==> src/rtl/shift_register_unit_if.sv <==
// shift_register_unit_if: control, data and status bundle of the shift register unit
interface shift_register_unit_if #(
  parameter int WIDTH = 8,
  parameter int AMT_W = 4
);
  logic             clr;
  logic             set;
  logic             start;
  logic [2:0]       op;
  logic [AMT_W-1:0] amt;
  logic [WIDTH-1:0] d_in;
  logic             ser_in;
  logic [WIDTH-1:0] q;
  logic             ser_out;
  logic             busy;
  logic             done;
  modport master (
    output clr, set, start, op, amt, d_in, ser_in,
    input  q, ser_out, busy, done
  );
  modport slave (
    input  clr, set, start, op, amt, d_in, ser_in,
    output q, ser_out, busy, done
  );
endinterface

==> src/rtl/shift_register_unit.sv <==
// shift_register_unit: WIDTH-bit register with sync clear/set, parallel load and one-bit-per-cycle shifts/rotates
module shift_register_unit #(
  parameter int WIDTH = 8,
  parameter int AMT_W = 4
) (
  input logic clk,
  input logic rst,
  shift_register_unit_if.slave bus
);
  localparam logic [0:0] IDLE = 1'b0;
  localparam logic [0:0] SHIFT = 1'b1;
  localparam logic [2:0] OP_LOAD = 3'b001;
  localparam logic [2:0] OP_SHL = 3'b010;
  localparam logic [2:0] OP_SHR = 3'b011;
  localparam logic [2:0] OP_SAR = 3'b100;
  localparam logic [2:0] OP_ROL = 3'b101;
  localparam logic [2:0] OP_ROR = 3'b110;
  logic [0:0]       r_state;
  logic [2:0]       r_op;
  logic [AMT_W-1:0] r_cnt;
  logic [WIDTH-1:0] r_q;
  logic             r_ser;
  logic             r_done;
  logic [WIDTH-1:0] w_nxt;
  logic             w_out;
  logic             w_is_shift;
  // r_op only ever holds a shift code, so ROR is the fall-through case
  always_comb begin
    w_nxt = r_op == OP_SHL ? {r_q[WIDTH-2:0], bus.ser_in} :
            r_op == OP_SHR ? {bus.ser_in, r_q[WIDTH-1:1]} :
            r_op == OP_SAR ? {r_q[WIDTH-1], r_q[WIDTH-1:1]} :
            r_op == OP_ROL ? {r_q[WIDTH-2:0], r_q[WIDTH-1]} :
                             {r_q[0], r_q[WIDTH-1:1]};
    w_out = (r_op == OP_SHL || r_op == OP_ROL) ? r_q[WIDTH-1] : r_q[0];
  end
  assign w_is_shift  = bus.op >= OP_SHL && bus.op <= OP_ROR;
  assign bus.q       = r_q;
  assign bus.ser_out = r_ser;
  assign bus.busy    = r_state == SHIFT;
  assign bus.done    = r_done;
  always_ff @(posedge clk) begin
    if (rst) begin
      r_state <= IDLE;
      r_op    <= '0;
      r_cnt   <= '0;
      r_q     <= '0;
      r_ser   <= 1'b0;
      r_done  <= 1'b0;
    end else if (!bus.clr) begin
      r_state <= IDLE;
      r_q     <= '0;
      r_done  <= 1'b0;
    end else if (!bus.set) begin
      r_state <= IDLE;
      r_q     <= '1;
      r_done  <= 1'b0;
    end else begin
      r_done <= 1'b0;
      if (r_state == IDLE) begin
        if (bus.start) begin
          if (bus.op == OP_LOAD) begin
            r_q    <= bus.d_in;
            r_done <= 1'b1;
          end else if (w_is_shift && |bus.amt) begin
            r_op    <= bus.op;
            r_cnt   <= bus.amt;
            r_state <= SHIFT;
          end else begin
            r_done <= 1'b1;
          end
        end
      end else begin
        r_q   <= w_nxt;
        r_ser <= w_out;
        r_cnt <= r_cnt - 1'b1;
        if (r_cnt == AMT_W'(1)) begin
          r_state <= IDLE;
          r_done  <= 1'b1;
        end
      end
    end
  end
endmodule

==> src/flat_wrapper.sv <==
// flat-port wrapper written by rule: the top's interface ports become plain ports
module shift_register_unit_flat 
#(
  parameter int WIDTH = 8,
  parameter int AMT_W = 4
)
  (clk, rst, bus_clr, bus_set, bus_start, bus_op, bus_amt, bus_d_in, bus_ser_in, bus_q, bus_ser_out, bus_busy, bus_done);
  shift_register_unit_if #(.WIDTH(WIDTH), .AMT_W(AMT_W)) bus_i ();
  input logic clk;
  input logic rst;
  input wire logic [$bits(bus_i.clr)-1:0] bus_clr;
  input wire logic [$bits(bus_i.set)-1:0] bus_set;
  input wire logic [$bits(bus_i.start)-1:0] bus_start;
  input wire logic [$bits(bus_i.op)-1:0] bus_op;
  input wire logic [$bits(bus_i.amt)-1:0] bus_amt;
  input wire logic [$bits(bus_i.d_in)-1:0] bus_d_in;
  input wire logic [$bits(bus_i.ser_in)-1:0] bus_ser_in;
  output wire logic [$bits(bus_i.q)-1:0] bus_q;
  output wire logic [$bits(bus_i.ser_out)-1:0] bus_ser_out;
  output wire logic [$bits(bus_i.busy)-1:0] bus_busy;
  output wire logic [$bits(bus_i.done)-1:0] bus_done;
  assign bus_i.clr = bus_clr;
  assign bus_i.set = bus_set;
  assign bus_i.start = bus_start;
  assign bus_i.op = bus_op;
  assign bus_i.amt = bus_amt;
  assign bus_i.d_in = bus_d_in;
  assign bus_i.ser_in = bus_ser_in;
  assign bus_q = bus_i.q;
  assign bus_ser_out = bus_i.ser_out;
  assign bus_busy = bus_i.busy;
  assign bus_done = bus_i.done;
  shift_register_unit #(.WIDTH(WIDTH), .AMT_W(AMT_W)) u_core (.clk(clk), .rst(rst), .bus(bus_i));
endmodule
==> config.mk <==
export PLATFORM = asap7
export DESIGN_NAME = shift_register_unit_flat
export DESIGN_NICKNAME = d
export VERILOG_FILES = /design/src/rtl/shift_register_unit_if.sv /design/src/rtl/shift_register_unit.sv /design/src/flat_wrapper.sv
export SDC_FILE = /design/constraint.sdc
export NUM_CORES = 1
export LEC_CHECK = 0
export ABC_AREA = 1
export BUFFER_PORTS_ARGS = -buffer_cell BUFx2_ASAP7_75t_R
export CORE_UTILIZATION = 60
export CORNER = WC
export DETAILED_ROUTE_END_ITERATION = 8
export PLACE_DENSITY = 0.87
export SYNTH_ARGS = -nofsm -noshare
export SYNTH_HDL_FRONTEND = slang
export SYNTH_SLANG_ARGS = --single-unit
==> constraint.sdc <==
# times in ps, capacitances in fF
create_clock -name clk -period 883 [get_ports clk]
set_clock_uncertainty 15 [all_clocks]
set_input_delay 0 -clock clk [delete_from_list [all_inputs] [get_ports clk]]
set_output_delay 0 -clock clk [all_outputs]
set_load 2 [all_outputs]
After elaboration in Yosys (flattened, before gate mapping)
Index checks and enable logic that the tools add are counted.
{"block": "totals", "in_bits": 21, "regBits": 18}
{"block": "classes", "bitwise": 4, "eq_ne": 10, "addsub": 1, "mux": 23, "order_cmp": 2, "n_reduce_logical": 13}
{"operator": "$mux 8", "count": 8}
{"operator": "$mux 4", "count": 4}
{"operator": "$mux 1", "count": 11}
{"operator": "$eq 3x2->1 const B", "count": 2}
{"operator": "$eq 3x3->1 const B", "count": 2}
{"operator": "$ne 3x1->1 const B", "count": 2}
{"operator": "$reduce_and 3->1", "count": 2}
{"operator": "$reduce_and 6->1", "count": 1}
{"operator": "$ne 5x5->1 const B", "count": 1}
{"operator": "$reduce_and 5->1", "count": 1}
{"operator": "$eq 4x1->1 const B", "count": 1}
{"operator": "$not 1->1", "count": 4}
{"operator": "$reduce_bool 2->1", "count": 2}
{"operator": "$reduce_or 4->1", "count": 1}
{"operator": "$sub 4x1->4 const B", "count": 1}
{"operator": "$eq 3x1->1 const B", "count": 1}
{"operator": "$ge 3x2->1 const B", "count": 1}
{"operator": "$le 3x3->1 const B", "count": 1}
{"operator": "$reduce_or 3->1", "count": 1}
{"operator": "$logic_and 1x1->1", "count": 2}
{"operator": "$ne 2x1->1 const B", "count": 1}
{"operator": "$reduce_and 2->1", "count": 1}
{"operator": "$reduce_or 2->1", "count": 1}
{"operator": "$logic_or 1x1->1", "count": 1}

Depth between registers and ports, before layout
Gate-level depths: netlist of run 1.
{"block": "depth", "ltp_word": 7, "mapped_depth": 8, "depth_no_buf": 7}

Least setup slack after synthesis of run 1
OpenSTA, ideal clock, no wires.
{"block": "synth_timing", "kind": "reg-to-reg", "from": "reg u_core.r_op[1]", "to": "reg u_core.r_q[6], in the netlist u_core.bus.q[6]", "t_required_ps": 838.0, "path_stages_with_launch": 9, "setup_slack_ps": 551.5, "arrival_time_ps": 286.5, "n_path_buf": 1, "setup_ps": 30.0, "cell_sequence": "DFFHQNx1 > INVx3 > AND2x4 > NAND2x2 > NAND2x2 > BUFx12f > AND2x4 > OAI21x1 > AOI21x1"}
{"block": "synth_via", "elab_chain_len": 7, "elab_cells_between_ends": 10}
{"item": "start, declared", "line": "shift_register_unit.sv:19", "source": "logic [2:0] r_op;"}
{"item": "start signal, assigned", "line": "shift_register_unit.sv:65", "source": "r_op <= bus.op;"}
{"item": "$eq 3x3->1", "line": "shift_register_unit.sv:32", "source": "r_op == OP_ROL ? {r_q[WIDTH-2:0], r_q[WIDTH-1]} :"}
{"item": "$mux 8", "line": "shift_register_unit.sv:32"}
{"item": "$mux 8", "line": "shift_register_unit.sv:31", "source": "r_op == OP_SAR ? {r_q[WIDTH-1], r_q[WIDTH-1:1]} :"}
{"item": "$mux 8", "line": "shift_register_unit.sv:30", "source": "r_op == OP_SHR ? {bus.ser_in, r_q[WIDTH-1:1]} :"}
{"item": "$mux 8 (*)", "line": "shift_register_unit.sv:29", "source": "w_nxt = r_op == OP_SHL ? {r_q[WIDTH-2:0], bus.ser_in} :"}
{"item": "$mux 8 (*)", "line": "shift_register_unit.sv:59", "source": "if (r_state == IDLE) begin"}
{"item": "$mux 8 (*)", "line": "shift_register_unit.sv:53", "source": "end else if (!bus.set) begin"}
{"item": "end signal, assigned", "line": "shift_register_unit.sv:62", "source": "r_q <= bus.d_in;"}
{"item": "end signal, assigned", "line": "shift_register_unit.sv:73", "source": "r_q <= w_nxt;"}
{"item": "end, declared", "line": "shift_register_unit.sv:21", "source": "logic [WIDTH-1:0] r_q;"}
Every way passes the cells marked *; elsewhere a longest branch is shown, timed or not. The select of a mux whose other input is x is not followed.
A chain may end at the register's enable or synchronous reset.

Worst setup path in the final report of run 1
{"block": "layout_timing", "from": "reg u_core.r_state, in the netlist u_core.bus.busy", "to": "reg u_core.r_q[7], in the netlist u_core.bus.q[7]"}
{"block": "layout_via", "elab_chain_len": 2, "elab_cells_between_ends": 6}
{"item": "start, declared", "line": "shift_register_unit.sv:18", "source": "logic [0:0] r_state;"}
{"item": "start signal, assigned", "line": "shift_register_unit.sv:43", "source": "r_state <= IDLE;"}
{"item": "start signal, assigned", "line": "shift_register_unit.sv:50", "source": "r_state <= IDLE;"}
{"item": "start signal, assigned", "line": "shift_register_unit.sv:54", "source": "r_state <= IDLE;"}
{"item": "$ne 5x5->1 (no source line) (tied with other cells)"}
{"item": "$reduce_and 3->1 (no source line) / $mux 8 (equally long branches)"}
Parallel ways exist; a longest one is shown, timed or not.

==> results of run 1 <==
==> flip-flops by register name (all words and copies together), names as in the netlist <==
signal	flops
u_core.bus.ser_out	1
u_core.r_op	3
u_core.bus.q	8
u_core.r_cnt	4
u_core.bus.done	1
u_core.bus.busy	1
==> cells by family after synthesis <==
kind of cell,Yosys count
xor gates and xnor gates,3
and+or+nand+nor,60
DFF,18
AOI/OAI and AO/OA,60
buffers and inverters,36
==> worst max-delay path: stages (launching register included) <==
cell and delay (ps):
DFFHQNx1 150, NOR2x2 82, INVx1 40, AOI21x1 27, NAND2x2 21, OAI21x1 16
AOI21x1 17, BUFx2 28
==> metrics by stage <==
stage / utilization / power (mW) / hold WS [ps] / cell area [um2]
2_1_floorplan: - / 0.03006 / 3.624 / 20.78
3_3_place_gp: 0.7112 / 0.03244 / 36.88 / 23.52
3_5_place_dp: 0.7112 / 0.03262 / 37.77 / 23.52
4_1_cts: 0.7729 / 0.04133 / 1.079 / 25.56
5_1_grt: 0.7729 / 0.04260 / 1.143 / 25.56
6_report: 0.7729 / 0.04143 / 1.510 / 25.56
==> cell usage in the layout (no fill, tap or decap), drive strengths merged <==
cell	instances
XOR2	2
DFFHQN	18
XNOR2	1
OR3	10
OR5	1
AND3	5
OAI21	23
OA21	1
AND2	16
AOI21	21
AO21	15
INV	30
NOR2	13
NAND2	9
NAND3	6
BUF	59
==> power breakdown <==
| part | switching (mW) | total, mW | internal, mW |
|---|---|---|---|
| Clock | 0.00546 | 0.00822 | 0.00275 |
| Combinational | 0.00670 | 0.0126 | 0.00559 |
| Sequential | 0.000801 | 0.0206 | 0.0198 |
| Total | 0.0130 | 0.0414 | 0.0281 |
==> area by class of cell <==
class                      instances  area, um2
fill                             162      7.509
clock buffer                       3     0.2187
tap                               42      1.225
sequential                        18      5.249
timing repair buffer              56      4.082
inverter                          30      1.414
multi-input combinational        123      13.37
==> final timing paths <==
kind / start / to / slack (ps) / depth (start not counted)
worst max-delay path: u_core.bus.busy / u_core.bus.q[7] / 472 / 7
worst min-delay path: bus_start / u_core.r_cnt[0] / 2 / 5
worst max register to register: u_core.bus.busy / u_core.bus.q[7] / 472 / 7
worst min register to register: u_core.bus.ser_out / u_core.bus.ser_out / 83 / 2
==> layer usage <==
| layer | vias up | part of all wire | global-route usage |
|---|---|---|---|
| M1 | 685 | - | - |
| M2 | 848 | 0.34 | 0.1679 |
| M3 | 91 | 0.54 | 0.1894 |
| M4 | 16 | 0.099 | 0.02639 |
| M5 | 0 | 0.021 | 0.02089 |
| M6 | 0 | 0 | 0 |
| M7 | - | 0 | 0 |
==> synth_stat cells, drive strengths merged, types with 2 or more instances <==
cell	n	area [um2]
XOR2	2	0.3208
AO21	15	1.312
NOR2	13	1.254
NAND3	6	0.9623
DFFHQN	18	5.249
OR3	10	0.9040
BUF	6	0.7436
NAND2	9	1.021
AND3	5	0.4520
AOI21	21	2.449
INV	30	1.414
OAI21	23	2.683
AND2	16	1.633
==> what timing repair did <==
action,CTS,global route
hold buffers,25,0
setup buffers,0,0
endpoints found under the hold margin,18,0
resized for setup,0,0
==> summary.md, run 1 <==
| Metric | Value |
|---|---|
| CTS root buffer | `BUFx2` |
| Startpoint types | `register` |
| Max Clk Rate | `2.433 GHz` |
| Via count | `1640` |
| # setup viols final | `0` |
| Cell Rows | `21` |
| Crit path time final | `411.0 ps` |
| Sequential area share after synthesis | `0.2526` |
| Required time of the critical path | `920 ps` |
| Pins Over Slew Limit | `0` |
| Worst path arrival time | `448 ps` |
| Kind of end point of the critical path | `register` |
| CP Class | `reg2reg` |
| Hpwl dp | `299.6 um` |
| Total clock sinks | `18` |
| Syn avg cell area | `0.1174 um2` |
| Peak supply drop | `1201 uV` |
| Vias in the first global route | `1663` |
| Num CTS Buffers | `3` |
| Skew-Pair Late Insertion Delay | `65 ps` |
| Cells after synthesis | `177` |
| TritonRoute pass-1 iters | `4` |
| Synthesized flop and latch total | `18` |
| Wirelength per Cell | `1.408 um` |
| Final hold viol count | `0` |
| First-pass GRT wire length | `674 um` |
| DRC | `0` |
| Least-Margin Pin Slew | `158.8 ps` |
| Count of cell types in the netlist | `26` |
| Adder-Cell Fraction of Synth Area | `0` |
| M4 WL | `38 um` |
| M2 wire length | `130 um` |
| Clock slew at reported path FFs | `46 ps` |
| Pwr Density | `1621 nW/um2` |
| Post-Syn Area | `20.78 um2` |
| Fin cells | `272` |
| Tot GR Track Use | `0.08378` |
| Synthesized net count | `198` |
| I/O pin count | `32` |
| Synth Flop Type | `DFFHQNx1` |
| Clock buffer depth | `2` |
| Die Ht | `7.884 um` |
| Complex-gate fraction of the synthesized area | `0.3151` |
| Inserted Diodes | `0` |
| Placed Instances | `244` |
| CP Max Fanout | `10` |
| Total global routing overflow | `0` |
| LEAKAGE | `323.4 nW` |
| Post-synthesis xor/xnor area fraction | `0.02316` |
| TritonCTS clock tree | `done` |
| Final worst path period share | `0.4655` |
| Hold Crit Class | `in2reg` |
| Worst slew margin | `0.5037` |
| RSZ-0062 raised after global routing | `false` |
| Iteration-0 DRC Markers | `31` |
| Largest net degree at the start of global routing | `18` |
| Antenna Nets Post-Route | `0` |
| Routability Congestion | `0.4916` |
| H-tree level count | `1` |
| Simple-gate share of the synthesized area | `0.3053` |
| IO Port Bufs | `31` |
| Core box area | `33.07 um2` |
| Starting Density | `0.6283` |
| WL M3 | `206 um` |
| Status | `complete, no violations` |
| Die W | `7.884 um` |
| Syn. warnings | `1` |
| Worst slack, placed | `498.7 ps` |
| Final net count | `253` |
| Number of max-cap violations | `0` |
| Setup_tns | `0 ps` |
| DIE AREA | `62.16 um2` |
| Setup WS post-layout | `472.0 ps` |
| Area grow syn2layout | `23.02%` |
| Overall routed net length | `383 um` |
| Share of post-route cells with drive strength above 1 | `0.4043` |
| Main combinational cell family by area after synthesis | `compound AO/OA/AOI/OAI gates` |
| Ys async rst share | `0` |
| Via density per instance | `6.029` |
Power figures use the tool's default switching activity.
==> inputs of run 2 (changes only) <==
- CORE_UTILIZATION: 60 -> 56
- PLACE_DENSITY: 0.87 -> 0.82
- clock period: 883 -> 400 ps (I/O delays scaled with it)
==> run 2 against run 1 <==
First-iteration DRC count down 74%. Sequential share of layout area down 0.42 points. Cell count up 2.9%. Global-route usage down 0.63 points. Wire length down 0.52%. Register-to-register slack worse by 430 ps. Clock-buffer cell count up 1.
==> summary.md, run 2 (synthesized netlist as in run 1, its figures left out) <==
| Metric | Value |
|---|---|
| Seq pwr share | `0.471` |
| Number of max-cap violations | `0` |
| Peak supply drop | `1515 uV` |
| TritonRoute pass-1 iters | `2` |
| Power Internal | `65.96 uW` |
| WP depth | `7` |
| Placed Instances | `248` |
| Starting Density | `0.5783` |
| RR Endpoint | `u_core.bus.q[2]` |
| Startpoint types | `register` |
| Worst path arrival time | `395 ps` |
| Max FFs per register | `8` |
| Clock buffer depth | `2` |
| CP Cell Sequence | `INVx3 > AND2x4 > NAND2x2 > NAND2x2 > AND2x2 > OAI21x1 > AOI21x1` |
| Net Switching | `30.22 uW` |
| Post-CTS setup buffers | `0` |
| RR Startpoint | `u_core.r_op[1]` |
| Hpwl dp | `303.6 um` |
| Flop2flop setup slack | `38 ps` |
| Max incr delay on CP | `100 ps` |
| Max Clk Rate | `2.765 GHz` |
| Most common cell after layout, fill and taps aside | `BUFx2` |
| Die W | `8.091 um` |
| Required time of the critical path | `433 ps` |
| CP top delay family | `simple AND/OR/NAND/NOR gates` |
| Comb power frac | `0.289` |
| H-tree level count | `1` |
| Fin cells | `280` |
| First-pass GRT wire length | `675 um` |
| CTS root buffer | `BUFx2` |
| Total global routing overflow | `0` |
| Iteration-0 DRC Markers | `8` |
| # setup viols final | `0` |
| Skew-Pair Late Insertion Delay | `68 ps` |
| Share of post-route cells with drive strength above 1 | `0.4195` |
| I/O pin count | `32` |
| TritonCTS clock tree | `done` |
| Final net count | `258` |
| Clock slew at reported path FFs | `50 ps` |
| FF-to-FF path depth | `7` |
| Vias in the first global route | `1647` |
| Num CTS Buffers | `3` |
| Inserted Diodes | `0` |
| Post-route cell area | `26.10 um2` |
| Clock share of power | `0.241` |
| Kind of end point of the critical path | `register` |
| Hold Startpoint | `bus_clr` |
| Die Ht | `8.091 um` |
| Final worst path period share | `0.9042` |
| Tot GR Track Use | `0.07749` |
| CP max stage cell | `DFFHQNx1` |
| Core box area | `35.93 um2` |
| Final hold viol count | `0` |
| CP bufs+invs | `1` |
| Status | `complete, no violations` |
| Least-Margin Pin Slew | `114.8 ps` |
| CP most frequent cell | `NAND2x2` |
| DIE AREA | `65.46 um2` |
| Total clock sinks | `18` |
| Worst slew margin | `0.6413` |
| Switching share of power | `0.3131` |
| Routability Congestion | `0.5004` |
| Commonest cells after routing, fill and taps aside | `BUFx2, INVx1, OAI21x1, AOI21x1, DFFHQNx1` |
| Hold path depth | `6` |
| Via count | `1624` |
| Area grow syn2layout | `25.62%` |
| Hold Crit Class | `in2reg` |
| CP Max Fanout | `15` |
| Overall routed net length | `381 um` |
| Via density per instance | `5.800` |
| Setup_tns | `0 ps` |
| Pwr Density | `3698 nW/um2` |
| CP Class | `reg2reg` |
| Cell area after placement | `23.72 um2` |
| Crit path time final | `361.7 ps` |
| Worst setup path start | `u_core.r_op[1]` |
| Post_cts resized | `0` |
| Cell Rows | `22` |
| LEAKAGE | `329.8 nW` |
| Antenna Nets Post-Route | `0` |
| IO Port Bufs | `31` |
| Pins Over Slew Limit | `0` |
| Worst Hold End | `u_core.bus.q[7]` |
| DRC | `0` |
| Wirelength per Cell | `1.361 um` |
| Tot Pwr | `96.51 uW` |
| RSZ-0062 raised after global routing | `false` |
| Largest net degree at the start of global routing | `18` |
## run 2: layer usage
metal | GRT usage | vias up | routed length (um)
M3 | 0.1728 | 63 | 204
M5 | 0.02228 | 0 | 9
M1 | - | 696 | -
M7 | 0 | - | 0
M2 | 0.1536 | 849 | 134
M4 | 0.02434 | 16 | 32
M6 | 0 | 0 | 0
## run 2: what timing repair did
action                                  CTS  global route
endpoints found under the setup margin    0             0
hold buffers                             28             0
endpoints found under the hold margin    18             0
## run 2: final cells by class
type	count	area (um2)
clock buffers	4	0.3353
inverters	30	1.414
multi-input cells	123	13.37
flip-flops and latches	18	5.249
fillers	196	9.827
well taps	44	1.283
repair buffers	61	4.447
## run 2: worst max path at each step
| stage | to | slack, ps |
|---|---|---|
| floorplan | u_core.bus.q[6] | 68 |
| global placement | u_core.bus.q[3] | 50 |
| detailed placement | u_core.bus.q[2] | 44 |
| CTS | u_core.bus.q[2] | 39 |
| global route | u_core.bus.q[3] | 26 |
| finish | u_core.bus.q[2] | 38 |
## run 2: metrics by stage
| stage | setup WS (ps) | utilization | hold WS, ps |
|---|---|---|---|
| CTS | 39.30 | 0.7265 | 0.4662 |
| finish | 38.31 | 0.7265 | 1.745 |
| detailed placement | 44.30 | 0.6603 | 36.93 |
| global placement | 49.70 | 0.6603 | 35.31 |
| global route | 25.92 | 0.7265 | 4.961 |
| floorplan | 68.48 | - | 3.624 |
## run 2: tightest hold or removal path: stages
cell,delay (ps)
BUFx2,23
BUFx2,32
INVx1,14
NOR2x1,18
OAI21x1,13
AOI21x1,11
## run 2: power groups by stage
stage	clock [mW]	sequential (mW)	combinational [mW]
floorplan	0	0.0469	0.0192
global placement	0	0.0472	0.0241
detailed placement	0	0.0472	0.0245
CTS	0.0233	0.0454	0.0279
global route	0.0242	0.0456	0.0293
finish	0.0233	0.0454	0.0278
==> inputs of run 3 (changes only) <==
- PLACE_DENSITY: 0.82 -> 0.81
==> run 3 against run 2 <==
Combinational power is 1% higher. Maximum frequency is 4.7% lower. Cell count is 1.1% higher. Sequential power hardly changed. Setup slack worse by 18 ps. Wire length is 7.6% higher. Power is 0.63% higher. Critical path type unchanged. Largest cell class unchanged. Largest power group unchanged. Highest routed layer unchanged.
==> summary.md, run 3 (synthesized netlist as in run 1, its figures left out) <==
| Metric | Value |
|---|---|
| Max incr delay on CP | `101 ps` |
| CP Cell Sequence | `INVx3 > AND2x4 > NAND2x2 > NAND2x2 > AND2x4 > OAI21x1 > BUFx2 > AOI21x1` |
| Placed Instances | `249` |
| Setup_tns | `0 ps` |
| Fin cells | `283` |
| Final hold viol count | `0` |
| Comb power frac | `0.290` |
| Pwr Density | `3689 nW/um2` |
| Worst slew margin | `0.6609` |
| CP max stage cell | `DFFHQNx1` |
| Largest net degree at the start of global routing | `18` |
| LEAKAGE | `335.3 nW` |
| WL M3 | `213 um` |
| TritonCTS clock tree | `done` |
| First-pass GRT wire length | `721 um` |
| Final net count | `261` |
| Clock buffer depth | `2` |
| Overall routed net length | `410 um` |
| RSZ-0062 raised after global routing | `false` |
| GRT M4 Usage | `0.02497` |
| Max FFs per register | `8` |
| Total clock sinks | `18` |
| Final Util | `0.7330` |
| DIE AREA | `65.46 um2` |
| Global-route M2 utilization | `0.1647` |
| Cell Rows | `22` |
| Area grow syn2layout | `26.74%` |
| Required time of the critical path | `438 ps` |
| Final worst path period share | `0.9489` |
| Layout filler cell count | `191` |
| Via density per instance | `5.845` |
| Num CTS Buffers | `3` |
| Cell area after placement | `23.79 um2` |
| Die W | `8.091 um` |
| Worst path arrival time | `417 ps` |
| Kind of end point of the critical path | `register` |
| Skew-Pair Late Insertion Delay | `68 ps` |
| Startpoint types | `register` |
| Share of post-route cells with drive strength above 1 | `0.4310` |
| # setup viols final | `0` |
| Iteration-0 DRC Markers | `15` |
| Antenna Nets Post-Route | `0` |
| Peak supply drop | `1466 uV` |
| I/O pin count | `32` |
| Switching share of power | `0.3163` |
| CTS root buffer | `BUFx2` |
| IO Port Bufs | `31` |
| Inserted Diodes | `0` |
| Via count | `1654` |
| Tot GR Track Use | `0.08325` |
| Net Switching | `30.73 uW` |
| CP Max Fanout | `15` |
| Clock slew at reported path FFs | `53 ps` |
| Core box area | `35.93 um2` |
| M4 WL | `38 um` |
| M3 Use GR | `0.1858` |
| Status | `complete, no violations` |
| Hold Crit Class | `in2reg` |
| Die Ht | `8.091 um` |
| CP Class | `reg2reg` |
| Wirelength per Cell | `1.449 um` |
| Total global routing overflow | `0` |
| H-tree level count | `1` |
| Vias in the first global route | `1713` |
| Commonest cells after routing, fill and taps aside | `BUFx2, INVx1, OAI21x1, AOI21x1, DFFHQNx1` |
| Most common cell after layout, fill and taps aside | `BUFx2` |
| TritonRoute pass-1 iters | `4` |
| DRC | `0` |
| Number of max-cap violations | `0` |
| Clock share of power | `0.243` |
| Routability Congestion | `0.4950` |
| Post-route cell area | `26.33 um2` |
| Least-Margin Pin Slew | `108.5 ps` |
| Power Internal | `66.06 uW` |
| Pins Over Slew Limit | `0` |
| M2 wire length | `147 um` |
| Hpwl dp | `320.3 um` |
| Seq pwr share | `0.467` |
| Crit path time final | `379.6 ps` |
| Max Clk Rate | `2.635 GHz` |
| Starting Density | `0.5783` |
| GR peak layer | `M3` |
-- run 3: cell type report --
cell class                 count  area (um2)  share of cell area
clock buffer                   4      0.3353             0.01274
inverter                      30       1.414             0.05371
multi-input combinational    123       13.37              0.5078
sequential                    18       5.263              0.1999
tap                           44       1.283             0.04873
timing repair buffer          64       4.666              0.1772
-- run 3: worst paths after layout --
path / from / to / slack (ps) / cells past startpoint
setup reg to reg: u_core.r_op[1] / u_core.bus.ser_out / 20 / 8
hold reg to reg: u_core.bus.ser_out / u_core.bus.ser_out / 85 / 2
setup / recovery: u_core.r_op[1] / u_core.bus.ser_out / 20 / 8
hold / removal: bus_clr / u_core.bus.busy / 3 / 4
-- run 3: worst max-delay path: cells and delay by family (launching register included) --
kind | cells | cell delay [ps]
and+or+nand+nor | 4 | 160
AOI/OAI and AO/OA | 2 | 30
DFF | 1 | 101
buffers and inverters | 2 | 55
-- run 3: what timing repair did --
| item | 4_1_cts | 5_1_grt |
|---|---|---|
| hold buffers | 30 | 0 |
| endpoints found under the hold margin | 18 | 0 |
| setup buffers | 0 | 0 |
| setup endpoints to repair | 0 | 1 |
| resized for setup | 0 | 1 |
-- run 3: per-stage QoR --
stage / setup slack [ps] / total power, mW / hold slack [ps]
after floorplan: 68.48 / 0.06603 / 3.624
after CTS: 9.594 / 0.09687 / 3.982
after global routing: 9.307 / 0.09968 / 2.361
after global placement: 51.79 / 0.07139 / 35.53
final: 20.43 / 0.09712 / 2.767
after detailed placement: 44.88 / 0.07189 / 38.45
-- run 3: metal layers --
| layer | part of all wire | up-vias |
|---|---|---|
| M1 | - | 702 |
| M6 | 0 | 0 |
| M3 | 0.52 | 72 |
| M7 | 0 | - |
| M5 | 0.027 | 0 |
| M4 | 0.093 | 16 |
| M2 | 0.36 | 864 |
-- run 3: power by group through the flow --
stage | Sequential [mW] | Combinational (mW) | Clock, mW
after global routing | 0.0456 | 0.0295 | 0.0246
after floorplan | 0.0469 | 0.0192 | 0
after detailed placement | 0.0472 | 0.0247 | 0
final | 0.0454 | 0.0282 | 0.0236
after global placement | 0.0472 | 0.0242 | 0
after CTS | 0.0454 | 0.0282 | 0.0233
